### src/rtl/calculator_pkg.sv
// Shared calculator memory types: word geometry, arbiter state encoding and
// the default ownership burst length for the SRAM port arbiter.
package calculator_pkg;

  localparam int ADDR_W        = 9;
  localparam int MEM_WORD_SIZE = 64;
  localparam int ARB_MAX_BURST = 16;

  typedef enum logic [1:0] {
    IDLE = 2'd0,
    OWN0 = 2'd1,
    OWN1 = 2'd2
  } arb_state_e;

  // Ownership state for requester 'side' (0 -> OWN0, 1 -> OWN1).
  function automatic arb_state_e own_state(input logic side);
    return side ? OWN1 : OWN0;
  endfunction

endpackage

### src/rtl/sram_port_arbiter.sv
// sram_port_arbiter: shares the {sramB, sramA} 64b word memory between the
// calculator controller (m0) and the host loader/debug port (m1).
// One access per cycle; ownership is granted in bursts of up to MAX_BURST
// accesses and alternates round-robin when both sides want the memory.
// Optional feature macro: ARB_STATS_EN adds saturating per-requester
// accepted-access counters on stat_gnt0_o / stat_gnt1_o.
module sram_port_arbiter
  import calculator_pkg::*;
#(
  parameter int ADDR_W    = calculator_pkg::ADDR_W,
  parameter int DATA_W    = calculator_pkg::MEM_WORD_SIZE,
  parameter int MAX_BURST = calculator_pkg::ARB_MAX_BURST
) (
  input  logic              clk_i,
  input  logic              rst_i,
  input  logic              m0_req_i,
  input  logic              m0_we_i,
  input  logic [ADDR_W-1:0] m0_addr_i,
  input  logic [DATA_W-1:0] m0_wdata_i,
  output logic              m0_gnt_o,
  output logic              m0_rvalid_o,
  output logic [DATA_W-1:0] m0_rdata_o,
  input  logic              m1_req_i,
  input  logic              m1_we_i,
  input  logic [ADDR_W-1:0] m1_addr_i,
  input  logic [DATA_W-1:0] m1_wdata_i,
  output logic              m1_gnt_o,
  output logic              m1_rvalid_o,
  output logic [DATA_W-1:0] m1_rdata_o,
  output logic              mem_write_o,
  output logic [ADDR_W-1:0] mem_waddr_o,
  output logic [DATA_W-1:0] mem_wdata_o,
  output logic              mem_read_o,
  output logic [ADDR_W-1:0] mem_raddr_o,
  input  logic [DATA_W-1:0] mem_rdata_i
`ifdef ARB_STATS_EN
  ,
  output logic [15:0]       stat_gnt0_o,
  output logic [15:0]       stat_gnt1_o
`endif
);

  localparam int NREQ  = 2;
  localparam int CNT_W = $clog2(MAX_BURST + 1);

  // Requester fields gathered into packed per-port arrays so the owner mux
  // is a simple index by the owning side.
  logic [NREQ-1:0]             req;
  logic [NREQ-1:0]             we;
  logic [NREQ-1:0][ADDR_W-1:0] addr;
  logic [NREQ-1:0][DATA_W-1:0] wdata;
  logic [NREQ-1:0]             gnt;
  logic [NREQ-1:0]             rvalid_q;
  logic [NREQ-1:0][DATA_W-1:0] rdata;

  arb_state_e       state_q, state_d;
  logic             rr_q, rr_d;     // 0: m0 wins a tie from IDLE
  logic [CNT_W-1:0] cnt_q, cnt_d;   // accepted accesses in current ownership

  logic own;                         // owning side when not IDLE
  logic owning;
  logic xfer;

  assign req   = {m1_req_i, m0_req_i};
  assign we    = {m1_we_i, m0_we_i};
  assign addr  = {m1_addr_i, m0_addr_i};
  assign wdata = {m1_wdata_i, m0_wdata_i};

  assign own    = (state_q == OWN1);
  assign owning = (state_q != IDLE);

  // Grant and read-return per requester; grants are exclusive by state.
  for (genvar n = 0; n < NREQ; n++) begin : g_port
    assign gnt[n]   = (state_q == own_state(1'(n))) && req[n];
    assign rdata[n] = rvalid_q[n] ? mem_rdata_i : '0;
  end

  assign xfer = |gnt;

  assign m0_gnt_o    = gnt[0];
  assign m1_gnt_o    = gnt[1];
  assign m0_rvalid_o = rvalid_q[0];
  assign m1_rvalid_o = rvalid_q[1];
  assign m0_rdata_o  = rdata[0];
  assign m1_rdata_o  = rdata[1];

  // Memory side: strobes only on a transfer; address/data follow the owner
  // and are forced to zero while nobody owns the memory (incl. reset).
  assign mem_write_o = xfer &  we[own];
  assign mem_read_o  = xfer & ~we[own];
  assign mem_waddr_o = owning ? addr[own]  : '0;
  assign mem_wdata_o = owning ? wdata[own] : '0;
  assign mem_raddr_o = owning ? addr[own]  : '0;

  // State, round-robin pointer and burst count registers.
  always_ff @(posedge clk_i or negedge rst_i) begin
    if (!rst_i) begin
      state_q <= IDLE;
      rr_q    <= 1'b0;
      cnt_q   <= '0;
    end else begin
      state_q <= state_d;
      rr_q    <= rr_d;
      cnt_q   <= cnt_d;
    end
  end

  // Next-state: pick a side from IDLE, count accepted accesses while owning,
  // and hand over directly to a waiting requester without a bubble.
  always_comb begin
    state_d = state_q;
    rr_d    = rr_q;
    cnt_d   = cnt_q;
    unique case (state_q)
      IDLE: begin
        cnt_d = '0;
        if (req[0] && req[1]) state_d = own_state(rr_q);
        else if (req[0])      state_d = OWN0;
        else if (req[1])      state_d = OWN1;
      end
      OWN0, OWN1: begin
        if (!req[own]) begin
          // Owner went away: other side gets the memory next cycle if it asks.
          cnt_d   = '0;
          rr_d    = ~own;
          state_d = req[~own] ? own_state(~own) : IDLE;
        end else if (cnt_q == CNT_W'(MAX_BURST - 1)) begin
          // This transfer completes a full burst.
          cnt_d = '0;
          if (req[~own]) begin
            rr_d    = ~own;
            state_d = own_state(~own);
          end
        end else begin
          cnt_d = cnt_q + CNT_W'(1);
        end
      end
      default: begin
        state_d = IDLE;
        cnt_d   = '0;
      end
    endcase
  end

  // Read issuer tag: the requester that issued a read gets rvalid next cycle,
  // independent of who owns the memory by then.
  always_ff @(posedge clk_i or negedge rst_i) begin
    if (!rst_i) rvalid_q <= '0;
    else        rvalid_q <= mem_read_o ? gnt : '0;
  end

`ifdef ARB_STATS_EN
  logic [NREQ-1:0][15:0] stat_q;

  // Saturating accepted-access counters, cleared only by reset.
  always_ff @(posedge clk_i or negedge rst_i) begin
    if (!rst_i) begin
      stat_q <= '0;
    end else begin
      for (int n = 0; n < NREQ; n++)
        if (gnt[n] && (stat_q[n] != 16'hFFFF)) stat_q[n] <= stat_q[n] + 16'd1;
    end
  end

  assign stat_gnt0_o = stat_q[0];
  assign stat_gnt1_o = stat_q[1];
`endif

endmodule

### config.mk
export PLATFORM = ihp-sg13g2
export DESIGN_NAME = sram_port_arbiter
export DESIGN_NICKNAME = d
export VERILOG_FILES = /design/src/rtl/calculator_pkg.sv /design/src/rtl/sram_port_arbiter.sv
export SDC_FILE = /design/constraint.sdc
export NUM_CORES = 1
export LEC_CHECK = 0
export ABC_AREA = 1
export BUFFER_PORTS_ARGS = -buffer_cell sg13g2_buf_2
export CORE_ASPECT_RATIO = 0.75
export CORE_MARGIN = 20
export CORE_UTILIZATION = 30
export DETAILED_ROUTE_END_ITERATION = 10
export PLACE_DENSITY_LB_ADDON = 0.3
export SYNTH_ARGS = -nofsm -noshare
export SYNTH_HDL_FRONTEND = slang
export SYNTH_SLANG_ARGS = --single-unit
### constraint.sdc
create_clock -name clk_i -period 0.8 [get_ports clk_i]
set_input_delay 0.04 -clock clk_i [delete_from_list [all_inputs] [get_ports clk_i]]
set_output_delay 0.04 -clock clk_i [all_outputs]
set_load 0.02 [all_outputs]
==> results.txt, run 1 <==
The worst hold path class is in -> reg. The number of max-slew violations in the final report is 0. The buffer cell driving the clock tree root is sg13g2_buf_8.

The internal power of the cells totals 5.26 mW. The layer flagged by global routing as most heavily used is Metal2. Dividing total power by cell area gives a power density of 963 nW/µm².

The height of the die is 146 µm. The power share of the sequential group came out at 0.094. The worst hold path terminates at rvalid_q[1]. The Metal4 track utilization from global routing came out at 0.00360. The post-detailed-route count of antenna-violating nets came out at 0. The detailed router placed 4877 vias in this run. The final reports fail on negative setup slack. The net count of the finished layout is 1286. The post-synth net total came out at around 800.

The first TritonRoute pass finished after 4 iterations. The top-level I/O count is approximately 430. The minimum period implied by the final worst setup slack is 0.977 ns. The number of hold-slack violations in the final timing report came out at 0. The cell count after synthesis came out at just under 600.

The combinational fraction of design power is 0.864. The post-DP HPWL came out at 24.1 mm. The post-synthesis cell type count is 17. In the global route stage, Metal3 resource usage came out at 0.209. The detailed router's first-iteration violation count is 255. The remaining design rule violation count came out at 0. Measured in cells, the most critical reg-to-reg path has a length of 9.

CTS built an H-tree with a depth of 1. The worst register-to-register path ends at state_q[0]. STA classifies the critical path endpoint as an output port. The Yosys warning count is 1. The average cell area after synthesis is 7.68 µm². For this block, the routed nets add up to 26.9 mm of wire.

The number of max-cap violations came out at 0. The number of max-fanout violations in the final report came to 0. The share of the core filled with cells in the final layout came out at 0.704. The total global routing track utilization is 0.127. The number of antenna violations at the first check in global routing is 0. The total inserted antenna cells is 0.

From left edge to right edge, the die measures about 180 µm. Setup repair after global routing could not meet its margin everywhere. The setup clock skew after layout is roughly 0.0016 ns. The flop-to-flop setup slack came out at -0.15 ns. The share of synthesized area in the top cell type comes to 0.348. The initial utilization of the core area, before any placement, comes to 0.312. The area of the die is 26300 µm². In the final layout, the share of cells above drive strength 1 is 0.497. Entering global routing, the biggest net connects 9 pins. The finished cells cover 10100 µm².

The global-route wire length before repair is around 37 mm. The maximum VDD drop came out at ~31 mV. The post-synthesis to final-layout area growth came out at 126%. The leakage power total is 365 nW. The total net switching power is 4.44 mW. TritonCTS built the clock tree. The number of well taps came out at 0.

The largest fanout on the critical path came out at 8. The number of cells traversed by the worst hold path is 2. The flow ran to the end, but the final reports show violations. The overflow left after global routing came out at 0. The number of global-route vias before repair came out at 4591. The clock reaches the later pin of the worst-skew pair after 0.12 ns. In this run the most critical hold path is launched from m1_we_i. The count of input and output buffers is approximately 430. The final worst setup slack came out at -0.177 ns. The routed length on Metal3 came out at between 10 and 15 mm.

The final-layout setup total negative slack is -12.77 ns. The synthesized area is about 4500 µm². The clock share of power came out at 0.042.

The transition time at the pin with the least slew margin is about 0.17 ns. The fmax is around 1.0 GHz. The required arrival time at the worst endpoint came out at 0.76 ns. The post-synthesis sequential area ratio is 0.110. No sink is reached through more buffers than the 2 on the longest clock path. CTS saw 10 sinks. The signal arrival time at the worst endpoint is 0.94 ns. The count of final setup violators is 133. The number of hold buffers added after CTS was 0. At the end of routability-driven placement, the weighted congestion stood at 0.695. The category of the critical setup timing path is reg -> out. The number of buffers created by CTS is 3. The placed instances occupy a cell area of 9070 µm². Leaving out fill and tap cells, the most frequent cell in the layout is sg13g2_buf_2. The worst register-to-register path begins at state_q[0]. The post-route total power came out at 9.70 mW. The clock-pin transition on the worst setup and hold timing paths is 0.02 ns. The mean routed wirelength per cell came out at 25.1 µm.

STA classifies the critical path startpoint as a flop. Dividing the final minimum period by the clock period gives 1.22. The worst hold margin is 0.0556 ns. The Metal2 track utilization from global routing came out at 0.309. The detailed-routing wirelength on Metal2 is about 14 mm. The cell row count came out at 27.

Using the TritonRoute via totals, the vias-per-cell ratio works out to between 4 and 5. The length of routed Metal4 wiring came out at 770 µm. The switching power as a share of total power came out at 0.457. The synthesized flop and latch total came out at 10. The library cells used most frequently in the layout, excluding fill and tap cells, are 432 x sg13g2_buf_2, 206 x sg13g2_inv_1, 195 x sg13g2_nand2_1. The region available for standard cell placement spans 14300 µm². The synthesized design spends more area on one cell type than any other, namely sg13g2_nand2_1. The worst max-slew margin expressed relative to the limit is 0.933.

Ranked by total cell area, the synthesized netlist is headed by sg13g2_nand2_1 35%, sg13g2_inv_1 25%, sg13g2_o21ai_1 16%.
[worst max-delay path by stage]
stage | start | to | slack (ns) | cells after the start
3_5_place_dp | state_q[0] | mem_raddr_o[4] | -0.08 | 6
2_1_floorplan | state_q[0] | mem_waddr_o[0] | -0.10 | 6
6_report | state_q[0] | mem_wdata_o[3] | -0.18 | 8
4_1_cts | state_q[0] | mem_wdata_o[13] | -0.18 | 8
3_3_place_gp | state_q[0] | mem_read_o | -0.05 | 7
5_1_grt | state_q[0] | mem_read_o | -0.24 | 9
[worst max-delay path: stages (launching register included)]
cell and delay, ns:
sg13g2_dfrbpq_2 0.19, sg13g2_inv_4 0.03, sg13g2_nand2_2 0.05, sg13g2_buf_4 0.08
sg13g2_buf_16 0.08, sg13g2_buf_16 0.08, sg13g2_buf_4 0.08, sg13g2_o21ai_1 0.10
sg13g2_buf_2 0.13
[synth_stat cells]
cell and n:
sg13g2_nand2_1 214, sg13g2_inv_1 208, sg13g2_o21ai_1 78, sg13g2_buf_1 38, sg13g2_dfrbpq_1 10, sg13g2_nor2_1 7, sg13g2_nand3_1 6, sg13g2_nand2b_1 4
sg13g2_nand2_2 3, sg13g2_nor3_1 3, sg13g2_a21o_1 2, sg13g2_inv_2 2, sg13g2_nor2_2 2, sg13g2_a21oi_1 1, sg13g2_buf_2 1, sg13g2_inv_4 1
sg13g2_nor2b_1 1
[layer usage]
layer | share of wire | vias to the layer above
Metal5 | 0 | -
Metal4 | 0.029 | 0
Metal3 | 0.45 | 110
Metal2 | 0.52 | 2182
Metal1 | - | 2585
[power by group through the flow]
stage | Combinational (mW) | Clock, mW | Sequential [mW]
after floorplan | 3.37 | 0 | 0.911
after global placement | 6.69 | 0 | 0.913
after detailed placement | 6.73 | 0 | 0.914
after CTS | 7.96 | 0.414 | 0.910
after global routing | 8.84 | 0.435 | 0.928
final | 8.38 | 0.407 | 0.917
[what timing repair did]
action                                  CTS  global route
gates resized for setup                  64            30
hold endpoints to repair                  0             0
endpoints found under the setup margin  151           202
setup buffers                            12             5
pin swaps                                10             7
[layout make-up]
cell class | instances | area, µm²
Clock buffer | 4 | 78.0
Fill cell | 781 | 4230
Inverter | 211 | 1160
Multi-Input combinational cell | 321 | 2620
Sequential cell | 10 | 495
Timing Repair Buffer | 523 | 5710
[logic make-up (layout without fill, tap and decap cells)]
| kind of cell | count (synthesis) | after routing | synth area share |
|---|---|---|---|
| AOI/OAI and AO/OA | 81 | 81 | 0.166 |
| and+or+nand+nor | 240 | 240 | 0.400 |
| DFF | 10 | 10 | 0.110 |
| buffers and inverters | 250 | 738 | 0.323 |
[flip-flops by register name, indices dropped and copies added, names as in the netlist]
register / count
rvalid_q: 2
rr_q: 1
cnt_q: 5
state_q: 2
[stage by stage]
stage	worst slack [ns]	std cells
2_1_floorplan	-0.103	581
3_3_place_gp	-0.0540	1049
3_5_place_dp	-0.0825	1049
4_1_cts	-0.176	1065
5_1_grt	-0.244	1069
6_report	-0.177	1069
(Power assumes the default switching activity.)
==> run 2: changes to the inputs <==
Settings changed: CORE_UTILIZATION 30 to 33, PLACE_DENSITY set to 0.84, PLACE_DENSITY_LB_ADDON 0.3 to unset.
Clock period 0.8 ns to 1.01 ns, I/O delays scaled along.
==> run 2 against run 1 <==
Net effect: the flow still finishes with violations (negative setup slack); cell count shrank 2.3%; routed wire length down 0.74%; critical path depth shrank 2; die area fell by 6.9%; core utilization shrank 0.38 points; register-to-register slack gained 0.15 ns; clock skew hardly changed; non-clock buffer count decreased by 24; sequential power decreased by 21%; total power fell by 37%; sequential cell count is the same; critical path type unchanged.
==> results.txt, run 2 (synthesis results as in run 1) <==
The largest registers in the layout are cnt_q: 5 flops, rvalid_q: 2 flops, state_q: 2 flops. The ratio of cells with drive above 1 in the final layout is 0.455 (-0.0417). The maximum VDD drop came out at 17.3 mV (-45%). The library cells used most frequently in the layout, excluding fill and tap cells, are 450 x sg13g2_buf_2, 213 x sg13g2_nand2_1, 208 x sg13g2_inv_1. The flow ran to the end, but the final reports show violations.

The flop-to-flop setup slack is 0 ns (+0.15 ns). The switching power as a share of total power came out at 0.529 (+0.0716). The initial standard-cell utilization of the core was 0.352 (+0.0406). The final worst setup slack was -0.0319 ns (+0.145 ns). The worst hold path begins at m1_we_i. The number of nets in the layout came to 1262 (-1.9%). The total global routing track utilization is 0.136 (+0.00876). The clock sink count was 10 (unchanged). The internal power component came out at 2.87 mW (-46%). The aggregate routed wire length is 26.7 mm (-0.74%). The fmax is 0.960 GHz. The overflow left after global routing came out at 0 (unchanged). The sink of the worst hold path is rvalid_q[1]. The global-route wire length before repair came to 36.3 mm (-1.1%). The number of buffers on the longest clock path came out at 2 (unchanged). The worst path buffer plus inverter count came to 4 (-2).

The total power density per cell area is 687 nW/µm² (-29%). The number of buffers created by CTS is 3 (unchanged). The leakage power total is 301 nW (-18%).

The mean routed wirelength per cell came out at 25.6 µm (+1.6%). The worst setup path is launched from a flop. Walking the worst path, the cells encountered are inv_4 > nand2_2 > buf_2 > buf_2 > o21ai_1 > buf_2.

The routed length on Metal3 is 12.7 mm (+4.7%). The kind of capture point of the worst setup path is an output port. The share of the clock period used by the worst path after layout came out at 1.03. The signal arrival time at the worst endpoint is 0.99 ns (+0.05 ns). The clock-pin transition on the worst setup and hold timing paths is 0.04 ns (+0.02 ns). The post-detailed-route count of antenna-violating nets came to 0 (unchanged). The top-level I/O count came out at 432 (unchanged). The detailed-routing iteration count for the pre-antenna-repair pass was 4 (unchanged).

The cell row count was 25 (-7.4%). The number of antenna violations at the first check in global routing is 0 (unchanged). The final cell count without fillers came out at 1044 (-2.3%). The remaining design rule violation count is 0 (unchanged). The final estimated routing congestion in global placement came out at 0.707 (+1.7%).

The number of hold-slack violations in the final timing report came to 0 (unchanged). The quantity of hold-fixing buffers added after cts was 0 (unchanged). The minimum period implied by the final worst setup slack is 1.04 ns. The most numerous cell type found on the critical path is sg13g2_buf_2. The detailed router's first-iteration violation count came out at 262 (+2.7%). The worst setup path is of the reg -> out kind. The total inserted antenna cells is 0 (unchanged). The clock latency of the later-clocked register in the worst-skew pair came out at 0.16 ns (+0.04 ns). The power share of the sequential group is 0.119 (+0.025). The share of the core filled with cells in the final layout came out at 0.701 (-0.00384). The largest fanout on the critical path came out at 8 (unchanged). Counting flops per register, the top entry is cnt_q. The post-synthesis to final-layout area growth came out at 98.8%.

The worst reg-to-reg path cell count is 11 (+2). The number of global-route vias before repair came out at 4490 (-2.2%). The number of max-fanout violations in the final report came out at 0 (unchanged). The area of the die is 24500 µm² (-6.9%). The worst hold path class is in -> reg. The pin count of the biggest net entering global routing came out at 9 (unchanged). The number of max-slew violations in the final report was 0 (unchanged).

The clock share of power was 0.030 (-0.012). The transition time at the pin with the least slew margin came to 0.190 ns (+0.0219 ns). The number of flip-flops in the largest register is 5 (unchanged). The post-DP HPWL is 24.6 mm (+1.8%). The combinational fraction of design power was 0.850 (-0.014). The worst hold margin came to 0.0262 ns (-0.0295 ns). The x dimension of the die came out at 174 µm (-3.6%). The via count normalized by instance count came out at 4.66 (+2.2%). The count of input and output buffers is 431 (unchanged). The height of the die is 141 µm (-3.4%). The count of final setup violators is 22 (-83%). The setup clock skew after layout came out at 0.00190 ns (+0.000294 ns).

The number of max-cap violations is 0 (unchanged). The length of routed Metal4 wiring is 1.08 mm (+40%). In this run the clock root is driven by a sg13g2_buf_4. Among all stages on the critical path, the largest delay is contributed by sg13g2_dfrbpq_2. The kind of cell with the highest combined delay along the critical path is buffers and inverters.

The number of cells traversed by the worst hold path came to 2 (unchanged). The count of vias placed by the detailed router came to 4866 (-0.23%). In this run the critical register-to-register path is captured at rr_q. The most frequent standard cell in the layout excluding fill and tap cells is sg13g2_buf_2. The detailed-routing wirelength on Metal2 is 12.9 mm (-7.8%). The number of H-tree levels is 1 (unchanged). The reg-to-reg startpoint is state_q[0].

The required arrival time at the worst endpoint came out at 0.96 ns (+0.20 ns). The final reports fail on negative setup slack. The total net switching power came out at 3.22 mW (-27%). The peak per-stage delay on the critical path was 0.20 ns (about the same). Setup repair after global routing could not meet its margin everywhere. The worst max-slew margin expressed relative to the limit is 0.924 (-0.00875). TritonCTS built the clock tree. The number of placed cells counting well taps came out at 1026 (-2.2%). The number of well taps came to 0 (unchanged). The area of the placeable core came out at 12700 µm² (-12%).
-- run 2: cell types whose count changed in the layout (fill, tap and decap cells not counted), moves of 4 or more --
cell,before,now
sg13g2_buf_8,40,6
sg13g2_buf_16,12,2
sg13g2_nand2_1,195,213
sg13g2_buf_1,33,38
sg13g2_buf_4,10,6
sg13g2_nand2_2,22,4
sg13g2_buf_2,432,450
-- run 2: metrics by stage --
stage / TNS (ns) / area [µm²] / power, mW / setup slack, ns
global placement: 0 / 8550 / 5.44 / 0.0716
floorplan: 0 / 4480 / 3.29 / 0.0346
CTS: -0.965 / 8750 / 5.92 / -0.0438
finish: -0.172 / 8870 / 6.09 / -0.0319
detailed placement: 0 / 8550 / 5.49 / 0.0454
global route: -5.13 / 8870 / 6.48 / -0.110
-- run 2: worst register-to-register path, delay by kind of cell, from the launching register on --
kind,cells,stage delay (ns)
AOI/OAI and AO/OA,1,0.04
and+or+nand+nor,7,0.43
DFF,1,0.20
buffers and inverters,3,0.22
-- run 2: how the worst max path moves through the flow --
stage                          start              end  slack (ns)  cells past startpoint
after floorplan           state_q[0]   mem_waddr_o[0]        0.03                      6
after global placement    state_q[0]  mem_wdata_o[21]        0.07                      6
after detailed placement  state_q[0]  mem_wdata_o[23]        0.05                      6
after CTS                 state_q[0]  mem_wdata_o[13]       -0.04                      7
after global routing      state_q[0]       mem_read_o       -0.11                      7
final                     state_q[0]  mem_wdata_o[23]       -0.03                      6
-- run 2: cell type report --
type                       count  area (µm²)
timing repair buffer         499        4630
fill                         732        3790
multi-input combinational    321        2530
inverter                     211        1160
sequential                    10         492
clock buffer                   3        43.5
-- run 2: per-layer routing --
metal	vias to the layer above	global-route usage	part of all wire
Metal4	0	0	0.040
Metal5	-	0	0
Metal3	139	0.235	0.48
Metal1	2524	-	-
Metal2	2203	0.320	0.48
-- run 2: power groups by stage --
stage / registers (mW) / clock network [mW] / logic [mW]
floorplan: 0.718 / 0 / 2.57
global placement: 0.728 / 0 / 4.71
detailed placement: 0.733 / 0 / 4.75
CTS: 0.730 / 0.188 / 5.00
global route: 0.737 / 0.203 / 5.54
finish: 0.726 / 0.185 / 5.18
-- run 2: what timing repair did --
| action | CTS | global route |
|---|---|---|
| pin swaps | 6 | 9 |
| endpoints found under the setup margin | 77 | 97 |
| resized for setup | 17 | 14 |
| endpoints found under the hold margin | 0 | 0 |
| setup buffers | 11 | 4 |
==> run 3: changes to the inputs <==
Settings changed: CTS_BUF_LIST set to sg13g2_buf_16.
==> run 3 against run 2 <==
Net effect: the flow now finishes without violations; cell count is 0.38% lower; combinational power hardly changed; register-to-register slack hardly changed; fmax is 3.8% higher; sequential share of layout area hardly changed; clock-buffer cell count stayed put; via count is 0.41% lower; clock power grew to 3.0 times the previous value; global-route usage hardly changed; final area is 0.59% higher; worst setup slack better by 0.038 ns; total power is 5.6% higher.
==> results.txt, run 3 (synthesis results as in run 1) <==
The post-detailed-route count of antenna-violating nets is 0 (unchanged). The count of final setup violators came out at 0 (-100%). The length of routed Metal4 wiring is 1.07 mm (-0.65%). The quantity of hold-fixing buffers added after cts is 0 (unchanged). The routed length on Metal3 came out at 12.7 mm (about the same). The number of max-fanout violations in the final report is 0 (unchanged).

The number of flip-flops in the largest register came out at 5 (unchanged). TritonCTS built the clock tree. The area of the die came out at 24500 µm² (unchanged). The clock latency of the later-clocked register in the worst-skew pair came out at 0.12 ns (-0.04 ns). The total of fill cells in the finished design came to 727 (-0.68%). The share of the clock period used by the worst path after layout came out at 0.994 (-0.0381). The worst hold path class is in -> reg.

The worst setup timing slack at the placement stage was 0.0454 ns (unchanged). The cell sitting at the root of the clock tree is a sg13g2_buf_16. The largest registers in the layout are cnt_q: 5 flops, rvalid_q: 2 flops, state_q: 2 flops. The required arrival time at the worst endpoint is 0.96 ns (about the same). The top-level I/O count came out at 432 (unchanged).

The total global routing track utilization was 0.136 (about the same). The count of input and output buffers came to 431 (unchanged). The number of global-route vias before repair is 4500 (+0.22%). The signal arrival time at the worst endpoint is 0.95 ns (-0.04 ns). The number of H-tree levels came to 1 (unchanged). The largest fanout on the critical path is 7 (-1). The final-layout setup total negative slack is 0 ns (+0.172 ns).

Setup repair after global routing could not meet its margin everywhere. The number of buffers on the longest clock path is 2 (unchanged). The via count normalized by instance count is 4.66 (about the same). The post-route total power is 6.43 mW (+5.6%). The critical path is of the reg -> out type. The initial standard-cell utilization of the core is 0.352 (unchanged). The flow ran to the end, and the final reports show no timing, DRC or antenna violations.

The overflow left after global routing came to 0 (unchanged). The post-synthesis to final-layout area growth came out at 100%. The detailed-routing iteration count for the pre-antenna-repair pass is 4 (unchanged). Ranked by flip-flop count, first place goes to cnt_q. The ratio of cells with drive above 1 in the final layout was 0.456 (+0.000788). The number of hold-slack violations in the final timing report is 0 (unchanged). The number of max-cap violations was 0 (unchanged). The clock sink count came out at 10 (unchanged).

The number of antenna violations at the first check in global routing is 0 (unchanged). Leaving out fill and tap cells, the most frequent cell in the layout is sg13g2_buf_2. The number of nets in the layout is 1258 (-0.32%). The height of the die is 141 µm (unchanged). The number of buffers created by CTS is 3 (unchanged). The cell row count is 25 (unchanged). The total inserted antenna cells is 0 (unchanged). The minimum period implied by the final worst setup slack is 1.00 ns (-0.0384 ns). The number of well taps is 0 (unchanged). The detailed-routing wirelength on Metal2 is 12.8 mm (-0.80%). The fmax is 0.997 GHz (+3.8%). The maximum VDD drop is 18.4 mV (+6.6%). The leakage power total came out at 300 nW (-0.33%).

The transition time at the pin with the least slew margin was 0.191 ns (+0.000611 ns). The remaining design rule violation count is 0 (unchanged). The detailed router's first-iteration violation count is 249 (-5.0%). The number of max-slew violations in the final report came out at 0 (unchanged). The pin count of the biggest net entering global routing came out at 9 (unchanged). The clock-pin transition on the worst setup and hold timing paths was 0.02 ns (-0.02 ns). Leaving out fill and tap cells, the most frequent cells in the layout are 448 x sg13g2_buf_2, 213 x sg13g2_nand2_1, 208 x sg13g2_inv_1. The global-route wire length before repair came to 36.3 mm (-0.12%). The total power density per cell area is 721 nW/µm² (+5.0%). The final worst setup slack came out at 0.00652 ns (+0.0384 ns).

The final estimated routing congestion in global placement came to 0.707 (unchanged). The aggregate routed wire length came out at 26.6 mm (-0.44%). The post-DP HPWL came out at 24.6 mm (unchanged). The x dimension of the die came out at 174 µm (unchanged).

The worst hold margin is 0.0717 ns (+0.0455 ns). The startpoint type of the worst setup path is a flop. The worst max-slew margin expressed relative to the limit is 0.924 (about the same). The count of vias placed by the detailed router came to 4846 (-0.41%). The area of the placeable core is 12700 µm² (unchanged). STA classifies the critical path endpoint as an output port. The setup clock skew after layout came out at 0.000279 ns (-0.00162 ns).

The mean routed wirelength per cell came out at 25.5 µm (about the same).
==> run 3: changes by cell type in the layout (fill, tap and decap cells not counted), sizes merged <==
cell  change
buf       -4
==> run 3: per-layer routing <==
metal	vias to the layer above	track usage	part of all wire
Metal1	2516	-	-
Metal2	2188	0.319	0.48
Metal3	142	0.236	0.48
Metal4	0	0	0.040
Metal5	-	0	0
==> run 3: area by class of cell <==
class                      instances  area [µm²]  share of cell area
multi-input combinational        321        2540               0.285
sequential                        10         492              0.0551
inverter                         211        1160               0.130
timing repair buffer             495        4590               0.515
clock buffer                       3         136              0.0153
==> run 3: stage by stage <==
stage / cells / instance area (µm²) / utilization
final: 1040 / 8920 / 0.705
after detailed placement: 1026 / 8550 / 0.675
after global placement: 1026 / 8550 / 0.675
after floorplan: 581 / 4480 / -
after global routing: 1040 / 8920 / 0.705
after CTS: 1034 / 8790 / 0.695
==> run 3: critical path, stage by stage, from the launching register on <==
cell	delay, ns
sg13g2_dfrbpq_2	0.20
sg13g2_inv_4	0.03
sg13g2_nand2_2	0.09
sg13g2_buf_4	0.10
sg13g2_buf_8	0.08
sg13g2_buf_1	0.09
sg13g2_o21ai_1	0.11
sg13g2_buf_2	0.14
==> run 3: report_power, final <==
group	internal, mW	switching (mW)
Clock	0.431	0.115
Sequential	0.678	0.0517
Combinational	2.07	3.08
Total	3.18	3.25
==> run 3: worst paths after layout <==
path                            start               to  slack, ns  cells after the start
hold reg to reg              cnt_q[4]         cnt_q[4]       0.27                      1
max in group asynchronous       rst_i       state_q[0]       0.63                      2
setup reg to reg           state_q[0]             rr_q      0.007                     11
hold / removal                m1_we_i      rvalid_q[1]       0.07                      2
min in group asynchronous       rst_i         cnt_q[1]       0.12                      1
setup / recovery           state_q[0]  mem_wdata_o[28]      0.007                      7
==> run 3: repair_timing <==
item | 4_1_cts | 5_1_grt
endpoints found under the setup margin | 65 | 79
pin swaps | 3 | 6
setup buffers | 5 | 6
gates resized for setup | 13 | 17
